File: src/rtl/pedal_pkg.sv
// Shared encodings for the pedal datapath: distortion modes, unity gain
// and the state enums of the frame sequencer.
package pedal_pkg;

  localparam logic [1:0] MODE_CLEAN  = 2'b00;
  localparam logic [1:0] MODE_LIGHT  = 2'b01;
  localparam logic [1:0] MODE_NORMAL = 2'b10;
  localparam logic [1:0] MODE_HEAVY  = 2'b11;

  // Gain is Q1.8, so 256 is exactly unity.
  localparam logic [8:0] GAIN_UNITY = 9'd256;

  typedef enum logic [1:0] {
    CH_IDLE,
    CH_RUN_L,
    CH_RUN_R,
    CH_SCALE
  } ch_state_t;

  typedef enum logic [1:0] {
    MD_STEADY,
    MD_FADE_OUT,
    MD_SWAP,
    MD_FADE_IN
  } md_state_t;

  // (x * g) >>> 8 in 26-bit signed arithmetic; g <= 256 keeps the result in range.
  function automatic logic signed [15:0] apply_gain(input logic signed [15:0] x,
                                                    input logic [8:0] g);
    logic signed [25:0] prod;
    prod = x * $signed({1'b0, g});
    return prod[23:8];
  endfunction

endpackage

File: src/rtl/switch_debounce.sv
// Two-flop synchronizer for the mode switches plus a candidate tracker that
// counts frames, not clocks, before a new switch value is accepted.
module switch_debounce
  import pedal_pkg::*;
#(
  parameter int STABLE_FRAMES = 4
) (
  input  logic       clk,
  input  logic       rst_n,
  input  logic [1:0] sw_mode,
  input  logic       tick,
  output logic [1:0] cand,
  output logic       accepted
);

  localparam int CW = $clog2(STABLE_FRAMES + 1);
  localparam logic [CW-1:0] STABLE_CNT = CW'(STABLE_FRAMES);

  logic [1:0]    meta_reg;
  logic [1:0]    req_reg;
  logic [1:0]    cand_reg;
  logic [1:0]    cand_next;
  logic [CW-1:0] cnt_reg;
  logic [CW-1:0] cnt_next;

  always_comb begin
    cand_next = cand_reg;
    cnt_next  = cnt_reg;
    if (tick) begin
      if (req_reg == cand_reg) begin
        if (cnt_reg != STABLE_CNT) cnt_next = cnt_reg + 1'b1;
      end else begin
        cand_next = req_reg;
        cnt_next  = CW'(1);
      end
    end
  end

  always_ff @(posedge clk) begin
    if (!rst_n) begin
      meta_reg <= MODE_CLEAN;
      req_reg  <= MODE_CLEAN;
      cand_reg <= MODE_CLEAN;
      cnt_reg  <= '0;
    end else begin
      meta_reg <= sw_mode;
      req_reg  <= meta_reg;
      cand_reg <= cand_next;
      cnt_reg  <= cnt_next;
    end
  end

  // Post-update view, so the mode FSM reacts in the same frame the count matures.
  assign cand     = cand_next;
  assign accepted = (cnt_next == STABLE_CNT);

endmodule

File: src/rtl/distortion_sequencer.sv
// Time-multiplexes one shared distortion instance across left/right and
// ramps the output gain around every accepted mode change.
module distortion_sequencer
  import pedal_pkg::*;
#(
  parameter int STABLE_FRAMES = 4,
  parameter int RAMP_STEP     = 16
) (
  input  logic               clk,
  input  logic               rst_n,
  input  logic [1:0]         sw_mode,
  input  logic               sample_valid,
  input  logic signed [15:0] left_in,
  input  logic signed [15:0] right_in,
  output logic signed [15:0] dist_in,
  output logic [1:0]         dist_mode,
  input  logic signed [15:0] dist_out,
  output logic signed [15:0] left_out,
  output logic signed [15:0] right_out,
  output logic               out_valid,
  output logic [1:0]         mode_active,
  output logic               fading,
  output logic               overrun
);

  localparam logic [8:0] STEP = 9'(RAMP_STEP);

  ch_state_t ch_state_reg, ch_state_next;
  md_state_t md_state_reg, md_state_next;

  logic signed [15:0] l_reg, r_reg, l_proc_reg, r_proc_reg;
  logic signed [15:0] left_out_reg, right_out_reg;
  logic               out_valid_reg, overrun_reg;
  logic [8:0]         gain_reg, gain_next, gain_dec, gain_inc;
  logic [9:0]         gain_sum;
  logic [1:0]         mode_reg, mode_next;
  logic [1:0]         cand;
  logic               accepted;
  logic               tick;

  assign tick = (ch_state_reg == CH_SCALE);

  switch_debounce #(
    .STABLE_FRAMES(STABLE_FRAMES)
  ) u_debounce (
    .clk     (clk),
    .rst_n   (rst_n),
    .sw_mode (sw_mode),
    .tick    (tick),
    .cand    (cand),
    .accepted(accepted)
  );

  always_comb begin
    ch_state_next = ch_state_reg;
    dist_in       = '0;
    case (ch_state_reg)
      CH_IDLE:  if (sample_valid) ch_state_next = CH_RUN_L;
      CH_RUN_L: begin
        dist_in       = l_reg;
        ch_state_next = CH_RUN_R;
      end
      CH_RUN_R: begin
        dist_in       = r_reg;
        ch_state_next = CH_SCALE;
      end
      default:  ch_state_next = CH_IDLE;
    endcase
  end

  always_ff @(posedge clk) begin
    if (!rst_n) begin
      ch_state_reg  <= CH_IDLE;
      l_reg         <= '0;
      r_reg         <= '0;
      l_proc_reg    <= '0;
      r_proc_reg    <= '0;
      left_out_reg  <= '0;
      right_out_reg <= '0;
      out_valid_reg <= 1'b0;
      overrun_reg   <= 1'b0;
    end else begin
      ch_state_reg  <= ch_state_next;
      out_valid_reg <= tick;
      if (sample_valid && ch_state_reg != CH_IDLE) overrun_reg <= 1'b1;
      case (ch_state_reg)
        CH_IDLE: if (sample_valid) begin
          l_reg <= left_in;
          r_reg <= right_in;
        end
        CH_RUN_L: l_proc_reg <= dist_out;
        CH_RUN_R: r_proc_reg <= dist_out;
        default: begin
          left_out_reg  <= apply_gain(l_proc_reg, gain_reg);
          right_out_reg <= apply_gain(r_proc_reg, gain_reg);
        end
      endcase
    end
  end

  // Saturating ramp arithmetic; the mode FSM picks whichever it needs.
  assign gain_dec = (gain_reg > STEP) ? (gain_reg - STEP) : 9'd0;
  assign gain_sum = {1'b0, gain_reg} + {1'b0, STEP};
  assign gain_inc = (gain_sum >= {1'b0, GAIN_UNITY}) ? GAIN_UNITY : gain_sum[8:0];

  always_comb begin
    md_state_next = md_state_reg;
    gain_next     = gain_reg;
    mode_next     = mode_reg;
    if (tick) begin
      case (md_state_reg)
        MD_STEADY: if (accepted && cand != mode_reg) md_state_next = MD_FADE_OUT;
        MD_FADE_OUT: begin
          if (accepted && cand == mode_reg) begin
            md_state_next = MD_FADE_IN;
          end else begin
            gain_next = gain_dec;
            if (gain_dec == 9'd0) md_state_next = MD_SWAP;
          end
        end
        MD_SWAP: begin
          mode_next     = cand;
          md_state_next = MD_FADE_IN;
        end
        default: begin
          if (accepted && cand != mode_reg) begin
            md_state_next = MD_FADE_OUT;
          end else begin
            gain_next = gain_inc;
            if (gain_inc == GAIN_UNITY) md_state_next = MD_STEADY;
          end
        end
      endcase
    end
  end

  always_ff @(posedge clk) begin
    if (!rst_n) begin
      md_state_reg <= MD_STEADY;
      gain_reg     <= GAIN_UNITY;
      mode_reg     <= MODE_CLEAN;
    end else begin
      md_state_reg <= md_state_next;
      gain_reg     <= gain_next;
      mode_reg     <= mode_next;
    end
  end

  assign dist_mode   = mode_reg;
  assign mode_active = mode_reg;
  assign fading      = (md_state_reg != MD_STEADY);
  assign left_out    = left_out_reg;
  assign right_out   = right_out_reg;
  assign out_valid   = out_valid_reg;
  assign overrun     = overrun_reg;

endmodule

File: config.mk
export PLATFORM = asap7
export DESIGN_NAME = distortion_sequencer
export DESIGN_NICKNAME = d
export VERILOG_FILES = /design/src/rtl/pedal_pkg.sv /design/src/rtl/switch_debounce.sv /design/src/rtl/distortion_sequencer.sv
export SDC_FILE = /design/constraint.sdc
export NUM_CORES = 1
export LEC_CHECK = 0
export ABC_AREA = 0
export BUFFER_PORTS_ARGS = -buffer_cell BUFx2_ASAP7_75t_R
export CAP_MARGIN = 20
export CORE_MARGIN = 2.5
export CORE_UTILIZATION = 41
export CORNER = TC
export DETAILED_ROUTE_END_ITERATION = 10
export PLACE_DENSITY = 0.57
export SLEW_MARGIN = 25
export SYNTH_ARGS = -nofsm -noshare
export SYNTH_HDL_FRONTEND = slang
export SYNTH_SLANG_ARGS = --single-unit
File: constraint.sdc
# times in ps, capacitances in fF
create_clock -name clk -period 1360 [get_ports clk]
set_input_delay 408 -clock clk [delete_from_list [all_inputs] [get_ports clk]]
set_output_delay 408 -clock clk [all_outputs]
set_load 5 [all_outputs]
==> flow_summary.json, run 1 <==
{
  "hp-class": "reg -> reg",
  "grt_pass1_vias": 13815,
  "routed_wl_um": 4643,
  "nets": 2184,
  "dpl.hpwl_um": 3637,
  "setup_violations": 0,
  "antenna_left": 0,
  "die_w_um": 28.07,
  "hold_ws_ps": 49.56,
  "track_usage": 0.07225,
  "ys_async_sr_fraction": 0,
  "cts_sinks": 122,
  "seq_area_frac_synth": 0.1631,
  "yosysUniqueCellTypes": 44,
  "clkSlewWorstSetupHoldPaths_ps": 15,
  "htreeDepth": 4,
  "drive_gt1_frac": 0.3014,
  "die_h_um": 28.07,
  "r2r_start": "gain_reg[4]",
  "die_area_sq_um": 787.6,
  "seq_power_share": 0.353,
  "multi_input_area_sq_um": 155.9,
  "cp-start-kind": "flip-flop",
  "synth_nets": 2164,
  "fillers": 2660,
  "tns_ps": 0,
  "skew_ps": 17.54,
  "worstSetupPathType": "reg -> reg",
  "dp_slack_ps": 501.6,
  "drc": 0,
  "numPortBuffers": 107,
  "stdcell_area_sq_um": 233.1,
  "cts_tree": "built",
  "syn_inst": 1901,
  "clock.fmax_mhz": 1155,
  "dr_wl_m4_um": 555,
  "critPathRequiredTime_ps": 1433,
  "synth_top_area_frac": 0.1965,
  "initial_utilization": 0.4181,
  "arrival_ps": 939,
  "cts.repair.resized": 0,
  "irDropWorstVdd_uv": 925.1,
  "placed_cells": 2068,
  "ys_seq_elements": 122,
  "hold_buffers": 0,
  "hold_depth": 1,
  "ff2ff_path_depth": 20,
  "hold_viol": 0,
  "synth_area_per_cell_sq_um": 0.1147,
  "diodes": 0,
  "cap_violations": 0,
  "slew_headroom": 0.2794,
  "grt_pass1_wl_um": 7415,
  "r2r-end": "left_out[12]",
  "fin_util": 0.4468,
  "seqCellArea_sq_um": 35.68,
  "status": "complete, no violations",
  "cts_buffers": 17,
  "mappedNetlistArea_sq_um": 218.1,
  "rows": 84,
  "wl_m3_um": 2170,
  "r2r_slack_ps": 494,
  "power.share.clock": 0.479,
  "grt_max_degree": 90,
  "clockBufferDepth": 2,
  "min_from": "u_debounce.meta_reg[1]",
  "crit_fanout": 33,
  "fin_crit_ps": 865.7,
  "min_to": "u_debounce.req_reg[1]",
  "post_dp_cell_area_sq_um": 223.0,
  "synth_top_area_cell": "FAx1",
  "yosys-top-cells-area": "FAx1 (20%), DFFHQNx1 (16%), NOR2x1 (11%), INVx1 (8.1%), XNOR2x2 (6.4%)",
  "drtIter0Drc": 321,
  "period_share": 0.6366,
  "dr.pass1.iters": 4,
  "vias": 14634,
  "final-max-slew-violation-count": 0,
  "gp_congestion": 0.5584,
  "total_power_mw": 0.3735,
  "vias_per_cell": 6.962,
  "pin_count": 108,
  "ys_warn_count": 1,
  "pwr-share-comb": 0.168,
  "wl_per_cell_um": 2.209,
  "leakagePower_nw": 224.9,
  "layout_setup_ws_ps": 494.3,
  "postCtsSetupRepairBufs": 0,
  "final_cell_count_no_fill": 2102,
  "root_buffer": "BUFx8",
  "insertion_delay_ps": 90,
  "wl_m2_um": 1858,
  "switching_share": 0.3107,
  "p_sw_mw": 0.1161,
  "rsz0062_at_grt": "false",
  "grt_remaining_overflow": 0,
  "synth_top_flop_cell": "DFFHQNx1",
  "p_int_mw": 0.2572,
  "core_sq_um": 521.7,
  "area_growth_pct": 6.878,
  "endpoint_kind": "flip-flop",
  "power_density_nw_per_um2": 1602,
  "worst_slew_pin_slew_ps": 230.6
}
==> cell usage in the layout, fill, tap and decap left out, types with 3 or more instances in the layout <==
cell type	n
CKINVDCx6p67	5
OA31x2	3
OA211x2	94
MAJx2	42
AO32x1	4
NOR2x1	286
AOI21x1	10
AO22x1	13
OR3x1	39
AO211x2	4
AO21x1	48
OR4x1	21
DFFHQNx1	115
OA21x2	43
AND4x1	7
NAND2x1	106
XOR2x2	37
OA22x2	4
AO221x1	7
INVx1	405
BUFx24	3
OR2x2	73
OAI21x1	13
DFFHQNx2	7
AND2x2	26
AND3x1	23
FAx1	210
XNOR2x1	12
BUFx16f	18
INVx8	3
NAND3x1	5
BUFx2	107
BUFx3	12
XNOR2x2	87
OAI22x1	18
==> worst max-delay path, cell delays in order (launching register included) <==
cell and delay (ps):
DFFHQNx2 90, BUFx3 72, NOR2x1 37, FAx1 53, INVx1 21, FAx1 54
INVx1 25, FAx1 44, INVx1 20, FAx1 43, INVx1 20, FAx1 101
OA22x2 52, AO21x1 26, OA21x2 22, OA21x2 20, OR2x2 24, AO21x1 30
OA21x2 30, OR4x1 37, AND3x1 17
==> final cells by class <==
cell class	instances	share of cell area
multi-input cells	1254	0.6687
well taps	168	0.02101
flip-flops and latches	122	0.1530
repair buffers	121	0.04071
clock buffers	20	0.02839
inverters	405	0.07599
clock inverters	12	0.01220
==> metal layers <==
metal,part of all wire,track usage,up-vias
M7,0,0,-
M6,0,0,0
M5,0.013,0.01232,0
M4,0.12,0.03480,53
M3,0.47,0.1347,782
M2,0.40,0.1709,8388
M1,-,-,5411
==> power groups by stage <==
stage	Clock, mW	Sequential [mW]	Combinational, mW
after global routing	0.186	0.132	0.0662
after floorplan	0	0.123	0.0649
after CTS	0.182	0.132	0.0627
final	0.179	0.132	0.0628
after detailed placement	0	0.135	0.0625
after global placement	0	0.135	0.0621
==> cell families (layout without fill, tap and decap cells) <==
kind of cell / after synthesis / after routing / share of synthesized area
xor gates and xnor gates: 138 / 138 / 0.1024
and+or+nand+nor: 593 / 593 / 0.2439
buffers and inverters: 525 / 558 / 0.1223
DFF: 122 / 122 / 0.1631
adders and majority gates: 252 / 252 / 0.2218
AOI/OAI and AO/OA: 271 / 271 / 0.1466
==> how the worst max path moves through the flow <==
stage                          from             to  slack (ps)  depth (start not counted)
CTS                 ch_state_reg[0]     dist_in[7]         493                          5
finish                  gain_reg[4]   left_out[12]         494                         20
floorplan               gain_reg[4]  right_out[13]         535                         23
global route            gain_reg[6]  right_out[13]         454                         19
detailed placement      gain_reg[5]   left_out[15]         502                         17
global placement        gain_reg[3]   left_out[15]         515                         18
==> cells in the mapped netlist, types with 39 or more instances <==
library cell	instances
AO21x1	48
BUFx2	114
OR2x2	73
OA21x2	43
INVx1	405
OA211x2	94
DFFHQNx1	122
OR3x1	39
XNOR2x2	87
MAJx2	42
NAND2x1	106
FAx1	210
NOR2x1	286
Power figures use the tool's default switching activity.
==> run 2, diff against run 1 <==
--- a/config.mk
+++ b/config.mk
@@ -5,7 +5,7 @@
 export SDC_FILE = /design/constraint.sdc
 export NUM_CORES = 1
 export LEC_CHECK = 0
-export ABC_AREA = 0
+export ABC_AREA = 1
 export BUFFER_PORTS_ARGS = -buffer_cell BUFx2_ASAP7_75t_R
 export CAP_MARGIN = 20
 export CORE_MARGIN = 2.5
==> constraint.sdc (replaced) <==
# times in ps, capacitances in fF
create_clock -name clk -period 860 [get_ports clk]
set_input_delay 258 -clock clk [delete_from_list [all_inputs] [get_ports clk]]
set_output_delay 258 -clock clk [all_outputs]
set_load 5 [all_outputs]
==> run 2 against run 1 <==
  * Sequential power grew 53%
  * Cell area shrank 1.2%
  * Combinational power up 64%
  * Critical path depth down 1
  * Non-clock buffer count increased by 2
  * Core utilization shrank 0.32 points
  * Sequential share of layout area rose by 0.18 points
  * Global-route usage up 0.11 points
  * Worst hold slack got worse by 0.48 ps
==> flow_summary.json, run 2 <==
{
  "worst_slew_pin_slew_ps": 226.1,
  "pin_count": 108,
  "busiest_layer": "M2",
  "clkSlewWorstSetupHoldPaths_ps": 13,
  "htreeDepth": 4,
  "die_w_um": 27.94,
  "seq_area_frac_synth": 0.1648,
  "tns_ps": 0,
  "setup_violations": 0,
  "seq_power_share": 0.344,
  "routed_wl_um": 4640,
  "drc": 0,
  "worstSetupPathType": "reg -> reg",
  "die_area_sq_um": 780.9,
  "hold_buffers": 0,
  "use_m4": 0.03053,
  "skew_ps": 7.189,
  "drive_gt1_frac": 0.2567,
  "hp-class": "reg -> reg",
  "hold_viol": 0,
  "grt_remaining_overflow": 0,
  "initial_utilization": 0.4157,
  "power_density_nw_per_um2": 2546,
  "crit_slowest_cell": "DFFHQNx2",
  "grt_pass1_wl_um": 7370,
  "leakagePower_nw": 222.9,
  "power.share.clock": 0.481,
  "dp_slack_ps": 108.0,
  "stdcell_area_sq_um": 230.4,
  "synth_top_flop_cell": "DFFHQNx1",
  "rows": 84,
  "dpl.hpwl_um": 3752,
  "arrival_ps": 819,
  "clock.fmax_mhz": 1314,
  "numPortBuffers": 107,
  "ys_warn_count": 1,
  "dr.pass1.iters": 4,
  "slowest_delay_ps": 92,
  "cts.repair.resized": 0,
  "track_usage": 0.07330,
  "endpoint_kind": "flip-flop",
  "synth_top_area_frac": 0.1986,
  "wl_m2_um": 1897,
  "layout_commonest_cell": "INVx1",
  "root_buffer": "BUFx8",
  "clockBufferDepth": 2,
  "final_cell_count_no_fill": 2139,
  "area_growth_pct": 6.742,
  "critPathMostFrequentCell": "FAx1",
  "ys_async_sr_fraction": 0,
  "vias_per_cell": 6.695,
  "synth_top_area_cell": "FAx1",
  "status": "complete, no violations",
  "wl_m3_um": 2199,
  "total_power_mw": 0.5867,
  "placed_cells": 2105,
  "synth_nets": 2187,
  "mostFrequentLayoutCells": "INVx1 (475), NOR2x1 (316), FAx1 (210)",
  "yosysUniqueCellTypes": 39,
  "p_int_mw": 0.4190,
  "slew_headroom": 0.2933,
  "switching_share": 0.2855,
  "hold_ws_ps": 49.08,
  "synth_area_per_cell_sq_um": 0.1122,
  "dr_wl_m4_um": 456,
  "diodes": 0,
  "syn_inst": 1924,
  "period_share": 0.8846,
  "antenna_left": 0,
  "insertion_delay_ps": 82,
  "irDropWorstVdd_uv": 1130,
  "grt_max_degree": 76,
  "use_m2": 0.1706,
  "cap_violations": 0,
  "path_cells": "INVx1 -> NAND2x1 -> FAx1 -> FAx1 -> INVx1 -> FAx1 -> INVx1 -> FAx1 -> INVx1 -> FAx1 -> XOR2x2 -> AO21x1 -> AO21x1 -> AO21x1 -> NAND2x1 -> NAND3x1 -> AO21x1 -> XOR2x2 -> OAI22x1",
  "grt_pass1_vias": 13795,
  "drtIter0Drc": 336,
  "core_sq_um": 519.3,
  "mappedNetlistArea_sq_um": 215.8,
  "grt_use_m3": 0.1406,
  "nets": 2221,
  "critPathRequiredTime_ps": 918,
  "post_dp_cell_area_sq_um": 221.5,
  "fin_crit_ps": 760.8,
  "layout_setup_ws_ps": 99.24,
  "vias": 14320,
  "synth_common_cells": "INVx1 (475), NOR2x1 (316), FAx1 (210)",
  "cts_sinks": 122,
  "synthMostInstantiatedCell": "INVx1",
  "rsz0062_at_grt": "false",
  "cts_tree": "built",
  "cts_buffers": 17,
  "die_h_um": 27.94,
  "yosys-top-cells-area": "FAx1 (20%), DFFHQNx1 (16%), NOR2x1 (13%), INVx1 (9.6%), XOR2x2 (8.5%)",
  "p_sw_mw": 0.1675,
  "final-max-slew-violation-count": 0,
  "pwr-share-comb": 0.175,
  "gp_congestion": 0.5594,
  "ys_seq_elements": 122,
  "crit_fanout": 12,
  "postCtsSetupRepairBufs": 0,
  "cp-start-kind": "flip-flop",
  "fin_util": 0.4437,
  "wl_per_cell_um": 2.169
}
## run 2: area by class of cell
class / instances / area [sq um]
Tap cell: 168 / 4.899
Inverter: 480 / 21.07
Timing Repair Buffer: 123 / 9.725
Clock buffer: 24 / 7.407
Multi-Input combinational cell: 1214 / 150.5
Sequential cell: 122 / 35.66
Clock inverter: 8 / 1.166
Fill cell: 2706 / 288.9
## run 2: final timing paths
path,start,endpoint,slack (ps),depth (start not counted)
setup / recovery,gain_reg[5],right_out[14],99,19
hold / removal,u_debounce.meta_reg[0],u_debounce.req_reg[0],49,1
setup reg to reg,gain_reg[5],right_out[14],99,19
hold reg to reg,u_debounce.meta_reg[0],u_debounce.req_reg[0],49,1
## run 2: cells by family after synthesis
family                     count (synthesis)  share of synthesized area
buffers and inverters                    588                     0.1381
and+or+nand+nor                          552                     0.2295
AOI/OAI and AO/OA                        295                     0.1516
adders and majority gates                214                     0.2010
xor gates and xnor gates                 153                     0.1150
DFF                                      122                     0.1648
## run 2: layer usage
layer,vias to the layer above,share of wire
M4,67,0.098
M1,5352,-
M6,0,0
M5,0,0.019
M2,8242,0.41
M3,659,0.47
M7,-,0
## run 2: power by group through the flow
| stage | clock network (mW) | registers, mW | logic, mW |
|---|---|---|---|
| 2_1_floorplan | 0 | 0.190 | 0.107 |
| 3_3_place_gp | 0 | 0.207 | 0.102 |
| 3_5_place_dp | 0 | 0.206 | 0.103 |
| 4_1_cts | 0.285 | 0.202 | 0.103 |
| 5_1_grt | 0.292 | 0.203 | 0.108 |
| 6_report | 0.282 | 0.202 | 0.103 |
## run 2: critical path, delay by kind of cell (launching register included)
family                   cells  cell delay [ps]
adder cells (fa/ha/maj)      5              286
AND/OR/NAND/NOR              3               48
flip-flops                   1               92
XOR/XNOR                     2               78
AO/OA/AOI/OAI                5              112
buffers and inverters        4              119
==> run 3, diff against run 2 <==
--- a/config.mk
+++ b/config.mk
@@ -9,10 +9,10 @@
 export BUFFER_PORTS_ARGS = -buffer_cell BUFx2_ASAP7_75t_R
 export CAP_MARGIN = 20
 export CORE_MARGIN = 2.5
-export CORE_UTILIZATION = 41
+export CORE_UTILIZATION = 63
 export CORNER = TC
 export DETAILED_ROUTE_END_ITERATION = 10
-export PLACE_DENSITY = 0.57
+export PLACE_DENSITY = 0.81
 export SLEW_MARGIN = 25
 export SYNTH_ARGS = -nofsm -noshare
 export SYNTH_HDL_FRONTEND = slang
==> run 3 against run 2 <==
  * Critical path depth unchanged
  * First-iteration DRC count fell by 21%
  * Core utilization is 24 points higher
  * Via count up 1.3%
  * Sequential share of layout area grew 0.18 points
  * Clock power down 12%
  * Worst hold slack better by 0.53 ps
  * Register-to-register slack improved by 5 ps
  * Critical path type unchanged
  * Critical endpoint unchanged
  * Largest power group unchanged
  * Highest routed layer unchanged
==> flow_summary.json, run 3 (synthesis gave the netlist of run 2 again) <==
{
  "pin_count": 108,
  "leakagePower_nw": 220.3,
  "initial_utilization": 0.6461,
  "clockBufferDepth": 2,
  "die_area_sq_um": 552.7,
  "r2r-end": "right_out[14]",
  "power_density_nw_per_um2": 2429,
  "arrival_ps": 820,
  "hp-class": "reg -> reg",
  "irDropWorstVdd_uv": 1419,
  "hold_depth": 1,
  "post_dp_cell_area_sq_um": 220.4,
  "switching_share": 0.2815,
  "ff2ff_path_depth": 19,
  "cp_top_family": "adder cells",
  "p_sw_mw": 0.1556,
  "fin_crit_ps": 755.3,
  "grt_max_degree": 76,
  "drc": 0,
  "pwr-share-comb": 0.185,
  "dpl.hpwl_um": 3493,
  "skew_ps": 8.619,
  "min_to": "u_debounce.req_reg[1]",
  "area_growth_pct": 5.438,
  "clock.fmax_mhz": 1324,
  "gp_congestion": 0.5814,
  "endpoint_kind": "flip-flop",
  "r2r_start": "gain_reg[4]",
  "critPathRequiredTime_ps": 925,
  "wl_per_cell_um": 2.034,
  "grt_pass1_wl_um": 7037,
  "total_power_mw": 0.5528,
  "cts_tree": "built",
  "final-max-slew-violation-count": 0,
  "rows": 67,
  "cts_sinks": 122,
  "hold_viol": 0,
  "antenna_left": 0,
  "drtIter0Drc": 266,
  "vias": 14506,
  "postCtsSetupRepairBufs": 0,
  "die_h_um": 23.51,
  "grt_pass1_vias": 14107,
  "die_w_um": 23.51,
  "placed_cells": 2072,
  "cap_violations": 0,
  "final_cell_count_no_fill": 2104,
  "setup_violations": 0,
  "root_buffer": "BUFx4",
  "stdcell_area_sq_um": 227.6,
  "crit_slowest_cell": "DFFHQNx2",
  "seq_power_share": 0.364,
  "htreeDepth": 4,
  "status": "complete, no violations",
  "diodes": 0,
  "critPathBufInv": 4,
  "min_from": "u_debounce.meta_reg[1]",
  "slew_headroom": 0.2991,
  "nets": 2220,
  "track_usage": 0.09546,
  "fillers": 1724,
  "hold_buffers": 0,
  "p_int_mw": 0.3970,
  "vias_per_cell": 6.894,
  "grt_remaining_overflow": 0,
  "crit_fanout": 16,
  "power.share.clock": 0.451,
  "clkSlewWorstSetupHoldPaths_ps": 15,
  "mostFrequentLayoutCells": "INVx1 (475), NOR2x1 (316), FAx1 (210)",
  "core_sq_um": 334.1,
  "insertion_delay_ps": 89,
  "tns_ps": 0,
  "r2r_slack_ps": 105,
  "critPathMostFrequentCell": "FAx1",
  "cts.repair.resized": 0,
  "path_cells": "INVx2 -> NAND2x1 -> FAx1 -> FAx1 -> INVx1 -> FAx1 -> INVx1 -> FAx1 -> INVx1 -> FAx1 -> XOR2x2 -> AO21x1 -> AO21x1 -> AO21x1 -> NAND2x1 -> NAND3x1 -> AO21x1 -> XOR2x2 -> OAI22x1",
  "layout_commonest_cell": "INVx1",
  "drive_gt1_frac": 0.2553,
  "numPortBuffers": 107,
  "worstSetupPathType": "reg -> reg",
  "cts_buffers": 17,
  "dr.pass1.iters": 4,
  "rsz0062_at_grt": "false",
  "period_share": 0.8783,
  "cp-start-kind": "flip-flop",
  "routed_wl_um": 4280,
  "slowest_delay_ps": 100,
  "worst_slew_pin_slew_ps": 224.3
}
==> run 3: stage by stage <==
step                setup WS, ps  utilization  hold slack [ps]
finish                     104.7       0.6812            49.61
global route               70.99       0.6812            51.77
CTS                        110.6       0.6812            50.20
detailed placement         120.9       0.6598            50.26
global placement           132.3       0.6598            48.98
floorplan                  147.5            -            48.86
==> run 3: per-layer routing <==
layer | wire length [um] | vias up | track usage
M1 | - | 5352 | -
M2 | 1462 | 8143 | 0.2127
M3 | 2142 | 949 | 0.1939
M4 | 632 | 62 | 0.04491
M5 | 41 | 0 | 0.01169
M6 | 0 | 0 | 0
M7 | 0 | - | 0
==> run 3: area by class of cell <==
type / count / area (sq um) / area share
multi-input combinational: 1214 / 150.5 / 0.6612
sequential: 122 / 35.63 / 0.1566
inverter: 480 / 21.07 / 0.09257
timing repair buffer: 122 / 9.346 / 0.04107
clock buffer: 28 / 6.692 / 0.02941
tap: 134 / 3.907 / 0.01717
clock inverter: 4 / 0.4666 / 0.002050
==> run 3: worst max path at each step <==
stage	from	end	slack [ps]	depth (start not counted)
finish	gain_reg[4]	right_out[14]	105	19
global route	gain_reg[4]	left_out[15]	71	19
CTS	gain_reg[4]	right_out[14]	111	19
detailed placement	gain_reg[4]	right_out[14]	121	19
global placement	gain_reg[4]	right_out[14]	132	19
floorplan	gain_reg[2]	left_out[4]	147	22
==> run 3: power groups by stage <==
stage	clock (mW)	combinational, mW	sequential (mW)
finish	0.249	0.102	0.201
detailed placement	0	0.102	0.206
global placement	0	0.100	0.206
CTS	0.250	0.102	0.201
floorplan	0	0.107	0.190
global route	0.256	0.107	0.202
==> run 3: worst register-to-register path: cells and delay by family (launching register included) <==
kind / cells / stage delay [ps]
buf+inv: 4 / 108
compound gates: 5 / 111
flops: 1 / 100
fa+ha+maj: 5 / 279
simple gates: 3 / 57
xor+xnor: 2 / 78
